==> src/rtl/con_ctrl_pkg.sv <==
// Shared states, error codes and width helper for the console dispatcher.
package con_ctrl_pkg;

  localparam int unsigned CON_ST_W = 4;

  typedef enum logic [CON_ST_W-1:0] {
    ST_IDLE  = 4'b0001,
    ST_ISSUE = 4'b0010,
    ST_WAIT  = 4'b0100,
    ST_RESP  = 4'b1000
  } con_state_e;

  localparam logic [1:0] CON_ERR_NONE  = 2'b00;
  localparam logic [1:0] CON_ERR_RANGE = 2'b01;
  localparam logic [1:0] CON_ERR_TMO   = 2'b10;
  localparam logic [1:0] CON_ERR_HND   = 2'b11;

  function automatic int unsigned con_idx_w(input int unsigned n);
    return (n > 1) ? $clog2(n) : 1;
  endfunction

endpackage

==> src/rtl/con_area_decode.sv <==
// Comparator chain mapping a console address to its area index and area-relative offset.
module con_area_decode
  import con_ctrl_pkg::*;
#(
  parameter int unsigned N_AREA = 4,
  parameter int unsigned ADDR_W = 10,
  parameter logic [N_AREA*ADDR_W-1:0] AREA_BOUNDS = {10'd408, 10'd400, 10'd128, 10'd64},
  parameter int unsigned IDX_W  = con_idx_w(N_AREA)
) (
  input  logic [ADDR_W-1:0] i_addr,
  output logic              o_hit_c,
  output logic [IDX_W-1:0]  o_idx_c,
  output logic [ADDR_W-1:0] o_offset_c
);

  logic [ADDR_W-1:0] w_hi [N_AREA];
  logic [ADDR_W-1:0] w_lo [N_AREA];

  for (genvar g = 0; g < N_AREA; g++) begin : g_bound
    assign w_hi[g] = AREA_BOUNDS[g*ADDR_W +: ADDR_W];
    if (g == 0) begin : g_first
      assign w_lo[g] = '0;
    end else begin : g_rest
      assign w_lo[g] = AREA_BOUNDS[(g-1)*ADDR_W +: ADDR_W];
    end
  end

  // Scan from the top so the lowest matching area is the one that sticks.
  always_comb begin
    o_hit_c    = 1'b0;
    o_idx_c    = '0;
    o_offset_c = '0;
    for (int k = int'(N_AREA) - 1; k >= 0; k--) begin
      if (i_addr < w_hi[k]) begin
        o_hit_c    = 1'b1;
        o_idx_c    = IDX_W'(k);
        o_offset_c = i_addr - w_lo[k];
      end
    end
  end

endmodule

==> src/rtl/con_ctrl_dispatch.sv <==
// Console-access dispatcher: decode, one-cycle handler start, wait with watchdog,
// single done/error response pulse.
module con_ctrl_dispatch
  import con_ctrl_pkg::*;
#(
  parameter int unsigned N_AREA      = 4,
  parameter int unsigned ADDR_W      = 10,
  parameter logic [N_AREA*ADDR_W-1:0] AREA_BOUNDS = {10'd408, 10'd400, 10'd128, 10'd64},
  parameter int unsigned TIMEOUT_CYC = 4096,
  parameter int unsigned TMO_W       = 16
) (
  input  logic                           clk,
  input  logic                           rst_n,
  input  logic                           i_start_con,
  input  logic [ADDR_W-1:0]              im_base_addr,
  output logic                           o_done_con,
  output logic                           o_error_con,
  output logic [1:0]                     o_err_code,
  output logic                           o_busy,
  output logic [con_idx_w(N_AREA)-1:0]   o_area_idx,
  output logic [ADDR_W-1:0]              om_base_addr,
  output logic [ADDR_W-1:0]              om_offset,
  output logic [N_AREA-1:0]              o_start,
  input  logic [N_AREA-1:0]              i_done,
  input  logic [N_AREA-1:0]              i_error
);

  localparam int unsigned IDX_W = con_idx_w(N_AREA);
  localparam logic [TMO_W:0] TMO_LIM = (TMO_W+1)'(TIMEOUT_CYC);

  con_state_e          r_state, w_state_nxt;
  logic                r_busy, w_busy_nxt;
  logic                r_done, w_done_nxt;
  logic                r_error, w_error_nxt;
  logic [1:0]          r_err, w_err_nxt;
  logic [IDX_W-1:0]    r_idx, w_idx_nxt;
  logic [ADDR_W-1:0]   r_base, w_base_nxt;
  logic [ADDR_W-1:0]   r_off, w_off_nxt;
  logic [N_AREA-1:0]   r_start, w_start_nxt;
  logic [TMO_W-1:0]    r_wdog, w_wdog_nxt;

  logic                w_dec_hit;
  logic [IDX_W-1:0]    w_dec_idx;
  logic [ADDR_W-1:0]   w_dec_off;
  logic                w_tmo;

  con_area_decode #(
    .N_AREA      (N_AREA),
    .ADDR_W      (ADDR_W),
    .AREA_BOUNDS (AREA_BOUNDS),
    .IDX_W       (IDX_W)
  ) u_decode (
    .i_addr     (im_base_addr),
    .o_hit_c    (w_dec_hit),
    .o_idx_c    (w_dec_idx),
    .o_offset_c (w_dec_off)
  );

  // Fires in the WAIT cycle that would be the TIMEOUT_CYC-th one.
  assign w_tmo = (TIMEOUT_CYC != 0) && (({1'b0, r_wdog} + (TMO_W+1)'(1)) == TMO_LIM);

  always_comb begin
    w_state_nxt = r_state;
    w_busy_nxt  = r_busy;
    w_done_nxt  = 1'b0;
    w_error_nxt = 1'b0;
    w_err_nxt   = r_err;
    w_idx_nxt   = r_idx;
    w_base_nxt  = r_base;
    w_off_nxt   = r_off;
    w_start_nxt = '0;
    w_wdog_nxt  = r_wdog;
    unique case (r_state)
      ST_IDLE: begin
        if (i_start_con) begin
          w_busy_nxt = 1'b1;
          w_base_nxt = im_base_addr;
          w_idx_nxt  = w_dec_idx;
          w_off_nxt  = w_dec_off;
          if (w_dec_hit) begin
            w_err_nxt   = CON_ERR_NONE;
            w_start_nxt = N_AREA'(1) << w_dec_idx;
            w_state_nxt = ST_ISSUE;
          end else begin
            w_err_nxt   = CON_ERR_RANGE;
            w_state_nxt = ST_RESP;
          end
        end
      end
      ST_ISSUE: begin
        w_wdog_nxt  = '0;
        w_state_nxt = ST_WAIT;
      end
      ST_WAIT: begin
        if (i_error[r_idx]) begin
          w_err_nxt   = CON_ERR_HND;
          w_error_nxt = 1'b1;
          w_state_nxt = ST_RESP;
        end else if (i_done[r_idx]) begin
          w_err_nxt   = CON_ERR_NONE;
          w_done_nxt  = 1'b1;
          w_state_nxt = ST_RESP;
        end else if (w_tmo) begin
          w_err_nxt   = CON_ERR_TMO;
          w_error_nxt = 1'b1;
          w_state_nxt = ST_RESP;
        end else if (r_wdog != {TMO_W{1'b1}}) begin
          w_wdog_nxt = r_wdog + TMO_W'(1);
        end
      end
      ST_RESP: begin
        // Out-of-range entries arrive without a pulse armed; emit it one cycle later.
        if (r_done || r_error) begin
          w_busy_nxt  = 1'b0;
          w_state_nxt = ST_IDLE;
        end else begin
          w_done_nxt  = (r_err == CON_ERR_NONE);
          w_error_nxt = (r_err != CON_ERR_NONE);
        end
      end
      default: w_state_nxt = ST_IDLE;
    endcase
  end

  always_ff @(posedge clk) begin
    if (!rst_n) begin
      r_state <= ST_IDLE;
      r_busy  <= 1'b0;
      r_done  <= 1'b0;
      r_error <= 1'b0;
      r_err   <= CON_ERR_NONE;
      r_idx   <= '0;
      r_base  <= '0;
      r_off   <= '0;
      r_start <= '0;
      r_wdog  <= '0;
    end else begin
      r_state <= w_state_nxt;
      r_busy  <= w_busy_nxt;
      r_done  <= w_done_nxt;
      r_error <= w_error_nxt;
      r_err   <= w_err_nxt;
      r_idx   <= w_idx_nxt;
      r_base  <= w_base_nxt;
      r_off   <= w_off_nxt;
      r_start <= w_start_nxt;
      r_wdog  <= w_wdog_nxt;
    end
  end

  assign o_done_con   = r_done;
  assign o_error_con  = r_error;
  assign o_err_code   = r_err;
  assign o_busy       = r_busy;
  assign o_area_idx   = r_idx;
  assign om_base_addr = r_base;
  assign om_offset    = r_off;
  assign o_start      = r_start;

endmodule

==> config.mk <==
export PLATFORM = ihp-sg13g2
export DESIGN_NAME = con_ctrl_dispatch
export DESIGN_NICKNAME = d
export VERILOG_FILES = /design/src/rtl/con_ctrl_pkg.sv /design/src/rtl/con_area_decode.sv /design/src/rtl/con_ctrl_dispatch.sv
export SDC_FILE = /design/constraint.sdc
export NUM_CORES = 1
export LEC_CHECK = 0
export BUFFER_PORTS_ARGS = -buffer_cell sg13g2_buf_2
export CAP_MARGIN = 30
export CORE_MARGIN = 25
export CORE_UTILIZATION = 45
export CTS_BUF_LIST = sg13g2_buf_8
export DETAILED_ROUTE_END_ITERATION = 10
export PLACE_DENSITY = 0.67
export RECOVER_POWER = 50
export SYNTH_ARGS = -nofsm -noshare
export SYNTH_HDL_FRONTEND = slang
export SYNTH_SLANG_ARGS = --single-unit
export TNS_END_PERCENT = 1
==> constraint.sdc <==
create_clock -name clk -period 1.54 [get_ports clk]
set_input_delay 0.231 -clock clk [delete_from_list [all_inputs] [get_ports clk]]
set_output_delay 0.231 -clock clk [all_outputs]
set_load 0.005 [all_outputs]
==> results of run 1 <==
==> report_power, final <==
part | total (mW) | switching [mW] | internal (mW)
clock | 0.767 | 0.325 | 0.442
combinational | 0.292 | 0.169 | 0.123
sequential | 1.86 | 0.0262 | 1.84
total | 2.92 | 0.520 | 2.40
==> final timing paths <==
path / slack (ps) / from / cells after the start / to
worst max register to register: 150 / r_wdog[1]$_SDFFE_PN0P_ / 7 / r_wdog[9]$_SDFFE_PN0P_
worst max-delay path: 150 / r_wdog[1]$_SDFFE_PN0P_ / 7 / r_wdog[9]$_SDFFE_PN0P_
worst min-delay path: 250 / im_base_addr[6] / 2 / o_start[0]$_SDFF_PP0_
worst min register to register: 290 / om_offset[5]$_SDFFE_PN0P_ / 2 / om_offset[5]$_SDFFE_PN0P_
==> routing by layer <==
metal / GRT usage / vias to the layer above / routed length (um) / share of wire
Metal3: 0.0880 / 42 / 4340 / 0.44
Metal1: - / 1324 / - / -
Metal4: 0.000191 / 0 / 226 / 0.023
Metal5: 0 / - / 0 / 0
Metal2: 0.156 / 1107 / 5390 / 0.54
==> cells in the mapped netlist, drive strengths merged <==
master	number	area (um^2)
or2	1	9.07
and2	12	109
nor3	15	136
a221oi	2	29.0
buf	18	160
inv	12	65.3
mux2	10	181
tielo	1	7.26
a21oi	21	191
or3	3	38.1
a21o	7	88.9
nand4	6	65.3
tiehi	1	7.26
nor2b	3	27.2
a22oi	11	119
nand2	31	225
mux4	2	76.2
o21ai	18	163
nor2	32	232
nand2b	9	81.6
dfrbpq	50	2450
nand3b	4	50.8
nor4	11	131
nand3	6	54.4
and3	10	127
or4	1	14.5
and4	8	116
xor2	1	14.5
==> per-stage QoR <==
step,hold slack [ps],std cells,power [mW],setup slack (ps),util
after floorplan,278,355,2.06,243,-
after global placement,282,415,2.18,104,0.546
after detailed placement,285,415,2.19,66.6,0.546
after CTS,244,430,2.96,74.0,0.569
after global routing,248,432,3.05,15.7,0.565
final,250,432,2.92,150,0.565
==> kinds of logic (layout without fill, tap and decap cells) <==
logic type / Yosys count / in the layout / share of synthesized area
buffers and inverters: 30 / 107 / 0.0453
AOI/OAI and AO/OA: 59 / 59 / 0.119
other: 2 / 51 / 0.00292
and+or+nand+nor: 152 / 152 / 0.285
muxes: 12 / 12 / 0.0518
xor gates and xnor gates: 1 / 1 / 0.00292
DFF: 50 / 50 / 0.493
==> flip-flops by register name, summed over array words and instances (netlist names) <==
signal        count
o_busy            1
o_start           4
o_error_con       1
om_offset         9
om_base_addr     10
r_state           4
r_wdog           16
o_area_idx        2
o_done_con        1
o_err_code        2
==> cell type report <==
type / instances / area share
Clock inverter: 6 / 0.00541
Clock buffer: 9 / 0.0352
Multi-Input combinational cell: 224 / 0.378
Sequential cell: 50 / 0.406
Tie cell: 51 / 0.0613
Timing Repair Buffer: 80 / 0.103
Inverter: 12 / 0.0108
==> repair_timing <==
action	4_1_cts	5_1_grt
endpoints found under the setup margin	0	9
resized for setup	0	2
setup buffers	0	2
==> reports/results.tsv, run 1 <==
stage	metric	value	unit
run_status	status	completed	
worst_setup_path	Cell Chain, Critical Path	nand4_1 > nor4_2 > a221oi_1 > buf_2 > buf_1 > o21ai_1 > mux2_1	
final_layout	# diodes	0	
worst_setup_path	critical path peak fanout	6	
worst_setup_path	critical path arrival	1450	ps
final_layout	commonest cells after routing, fill and taps aside	56 x buf_1, 50 x tiehi, 49 x dfrbpq_1	
drt	vias per std cell	5.72	
grt	grt ovf	0	
drt	drt wl/cell	23.0	um
drt	TritonRoute pass-1 iters	4	
clock_tree	clk buf depth	2	
yosys	Netlist cell types	32	
drt	Total Wirelength	9.95	mm
worst_setup_path	CP required	1600	ps
sta	final hold violation count	0	
worst_setup_path	Crit Path Class	reg2reg	
sta	Setup Skew	2.94	ps
yosys	register bit total from synthesis	50	
clock_tree	worst skew pair latency	170	ps
sta	Worst slew margin	0.822	
clock_tree	Clock Pin Slew Worst Setup and Hold Paths	30	ps
worst_setup_path	Worst path slowest cell	dfrbpq_1	
sta	RSZ-0062 raised after global routing	false	
clock_tree	CTS tree	built	
die	Die Wd	155	um
pwr	Pwr Density	484	nW/um^2
final_layout	# fillers	645	
clock_tree	CTS Hold Bufs	0	
die	full die area	24100	um^2
grt	initial antenna violation count	0	
grt	Total GRT Usage	0.0590	
placement	number of buffers added on ports	50	
worst_hold_path	Hold Path Class	in2reg	
sta	Max Freq	719	MHz
die	row count	27	
worst_setup_path	Worst setup EP type	flip-flop	
grt	vias in the first global route	2498	
final_layout	area taken by multi-input logic gates	2280	um^2
clock_tree	Clock Sinks	50	
drt	drc violations	0	
pwr	Leakage	304	nW
sta	max-fanout violation count	0	
yosys	mapped cell area	4970	um^2
clock_tree	Root Buffer	buf_8	
final_layout	share of cells above drive strength 1	0.0810	
worst_setup_path	WP buf/inv	2	
sta	Final setup viols	0	
grt	largest net degree at the start of global routing	9	
yosys	Cells after Synth	306	
final_layout	total area of sequential cells	2450	um^2
clock_tree	CTS H-Tree Depth	3	
drt	initial DRC count	182	
yosys	sequential area share after synthesis	0.493	
sta	fin. max-slew vios	0	
grt	global-route wire length before repair	15.9	mm
final_layout	nets@finish	449	
drt	Detail Route Antenna Nets	0	
die	initial core utilization	0.465	
die	# IOs	52	
placement	GP Congestion	0.519	
worst_setup_path	CP top delay family	simple AND/OR/NAND/NOR gates	
worst_setup_path	startpoint types	flip-flop	
drt	via count	2473	
pwr	VDD IR max	0.00389	V
yosys	syn_area_per_cell	16.2	um^2
final_layout	fin area	6040	um^2
sta	Tcrit/Tclk final	0.903	
clock_tree	CTS Buf Count	9	
placement	post-DP HPWL	8.02	mm
die	Well-Tap Cells	0	
sta	setup_tns	0	ps
sta	worst-margin pin slew	445	ps
final_layout	most common cell after layout, fill and taps aside	buf_1	
worst_setup_path	Max stage delay on crit path	230	ps
die	CORE AREA	10700	um^2
final_layout	area growth from synthesis to layout	21.5	%
die	Die Y	155	um
yosys	synth warn	1	
run	max-cap viol count	0	
sta	minimum clock period	1390	ps
placement	Area after DPL	5830	um^2
No activity file was read; power rests on OpenSTA's default activity.
==> run 2, diff against run 1 <==
CTS_BUF_LIST = sg13g2_buf_4   (was sg13g2_buf_8)
==> reports/results.tsv, run 2 (synthesized netlist as in run 1, its figures left out) <==
stage	metric	value	unit
drt	Metal2 WL	5.35	mm
final_layout	Most flops, register	r_wdog	
clock_tree	number of setup buffers added after CTS	0	
final_layout	share of cells above drive strength 1	0.0837	
grt	Total GRT Usage	0.0585	
die	initial core utilization	0.465	
sta	Setup Skew	6.76	ps
final_layout	Largest register FFs	16	
clock_tree	Clock Sinks	50	
pwr	VDD IR max	0.00298	V
worst_setup_path	Cell Chain, Critical Path	nor4_1 > a21oi_1 > a221oi_1 > buf_2 > buf_2 > and4_1 > mux2_1	
worst_hold_path	Hold Path Class	in2reg	
placement	GP Congestion	0.519	
sta	setup_tns	0	ps
worst_setup_path	CP required	1650	ps
grt	vias in the first global route	2502	
grt	largest net degree at the start of global routing	9	
final_layout	area growth from synthesis to layout	19.6	%
worst_setup_path	startpoint types	flip-flop	
die	Die Wd	155	um
clock_tree	worst skew pair latency	230	ps
clock_tree	CTS tree	built	
sta	Tcrit/Tclk final	0.905	
grt	grt ovf	0	
pwr	Leakage	307	nW
sta	Max Freq	718	MHz
worst_setup_path	flop-to-flop setup slack	150	ps
sta	minimum clock period	1390	ps
drt	drc violations	0	
clock_tree	Clock Pin Slew Worst Setup and Hold Paths	50	ps
sta	fin. max-slew vios	0	
placement	number of buffers added on ports	50	
die	row count	27	
drt	initial DRC count	176	
sta	Worst slew margin	0.830	
final_layout	nets@finish	447	
die	# IOs	52	
drt	TritonRoute pass-1 iters	4	
clock_tree	CTS Buf Count	9	
sta	final hold violation count	0	
pwr	Overall Power	2.67	mW
final_layout	commonest cells after routing, fill and taps aside	53 x buf_1, 50 x tiehi, 49 x dfrbpq_1	
drt	Total Wirelength	9.91	mm
clock_tree	clk buf depth	2	
grt	global-route wire length before repair	15.9	mm
worst_setup_path	Worst setup EP type	flip-flop	
final_layout	most common cell after layout, fill and taps aside	buf_1	
sta	max-fanout violation count	0	
drt	Metal4 wire len	252	um
sta	RSZ-0062 raised after global routing	false	
grt	initial antenna violation count	0	
die	CORE AREA	10700	um^2
drt	Metal3 routed WL	4.31	mm
worst_setup_path	most frequent CP cell	buf_2	
worst_setup_path	Crit Path Class	reg2reg	
sta	worst-margin pin slew	425	ps
worst_setup_path	CP endpoint	r_wdog[5]$_SDFFE_PN0P_	
worst_setup_path	critical path peak fanout	8	
drt	via count	2448	
drt	drt wl/cell	23.1	um
die	Die Y	155	um
drt	Detail Route Antenna Nets	0	
run_status	status	completed	
pwr	Pwr Density	449	nW/um^2
clock_tree	CTS Hold Bufs	0	
clock_tree	Root Buffer	buf_4	
worst_setup_path	worst reg2reg path depth	7	
placement	post-DP HPWL	8.02	mm
worst_setup_path	Max stage delay on crit path	230	ps
sta	Final setup viols	0	
worst_setup_path	Reg-to-Reg End	r_wdog[5]$_SDFFE_PN0P_	
die	Well-Tap Cells	0	
run	max-cap viol count	0	
clock_tree	CTS H-Tree Depth	3	
final_layout	# diodes	0	
drt	vias per std cell	5.69	
worst_setup_path	CP Launch Point	o_area_idx[0]$_SDFFE_PN0P_	
clock_tree	Resized cells post-CTS	0	
worst_setup_path	Worst path slowest cell	dfrbpq_1	
worst_setup_path	FF-to-FF Start	o_area_idx[0]$_SDFFE_PN0P_	
die	full die area	24100	um^2
worst_setup_path	critical path arrival	1500	ps
==> run 2: where the power goes <==
group	switching, mW	total [mW]	internal [mW]
Combinational	0.170	0.293	0.124
Clock	0.291	0.519	0.227
Sequential	0.0263	1.86	1.83
==> run 2: metal layers <==
layer | part of all wire | GRT usage | vias to the layer above
Metal1 | - | - | 1319
Metal2 | 0.54 | 0.154 | 1083
Metal3 | 0.44 | 0.0875 | 46
Metal4 | 0.025 | 0.000191 | 0
Metal5 | 0 | 0 | -
==> run 2: layout make-up <==
cell class,count,area [um^2]
Fill cell,650,4740
Sequential cell,50,2450
Multi-Input combinational cell,224,2280
Timing Repair Buffer,78,611
Tie cell,51,370
Clock buffer,9,131
Inverter,12,65.3
Clock inverter,6,32.7
==> run 2: metrics by stage <==
stage                     hold WS [ps]  instances  utilization  setup slack (ps)  instance area, um^2
final                              189        430        0.556               147                 5940
after global routing               176        430        0.556              5.12                 5940
after CTS                          183        430        0.561              63.8                 5990
after detailed placement           285        415        0.546              66.6                 5830
after global placement             282        415        0.546               104                 5830
after floorplan                    278        355            -               243                 5330
==> run 2: worst min-delay path by stage <==
stage	cells after the start	slack [ps]	end	start
6_report	2	190	o_start[0]$_SDFF_PP0_	im_base_addr[6]
5_1_grt	3	180	om_base_addr[3]$_SDFFE_PN0P_	im_base_addr[3]
4_1_cts	2	180	o_start[0]$_SDFF_PP0_	im_base_addr[6]
3_5_place_dp	2	280	om_offset[5]$_SDFFE_PN0P_	om_offset[5]$_SDFFE_PN0P_
3_3_place_gp	2	280	om_offset[5]$_SDFFE_PN0P_	om_offset[5]$_SDFFE_PN0P_
2_1_floorplan	2	280	om_offset[4]$_SDFFE_PN0P_	om_offset[4]$_SDFFE_PN0P_
==> run 2: worst max-delay path: cells and delay by family (launching register included) <==
family,cells,cell delay (ps)
AOI/OAI and AO/OA,2,320
buffers and inverters,2,270
DFF,1,230
muxes,1,100
and+or+nand+nor,2,340
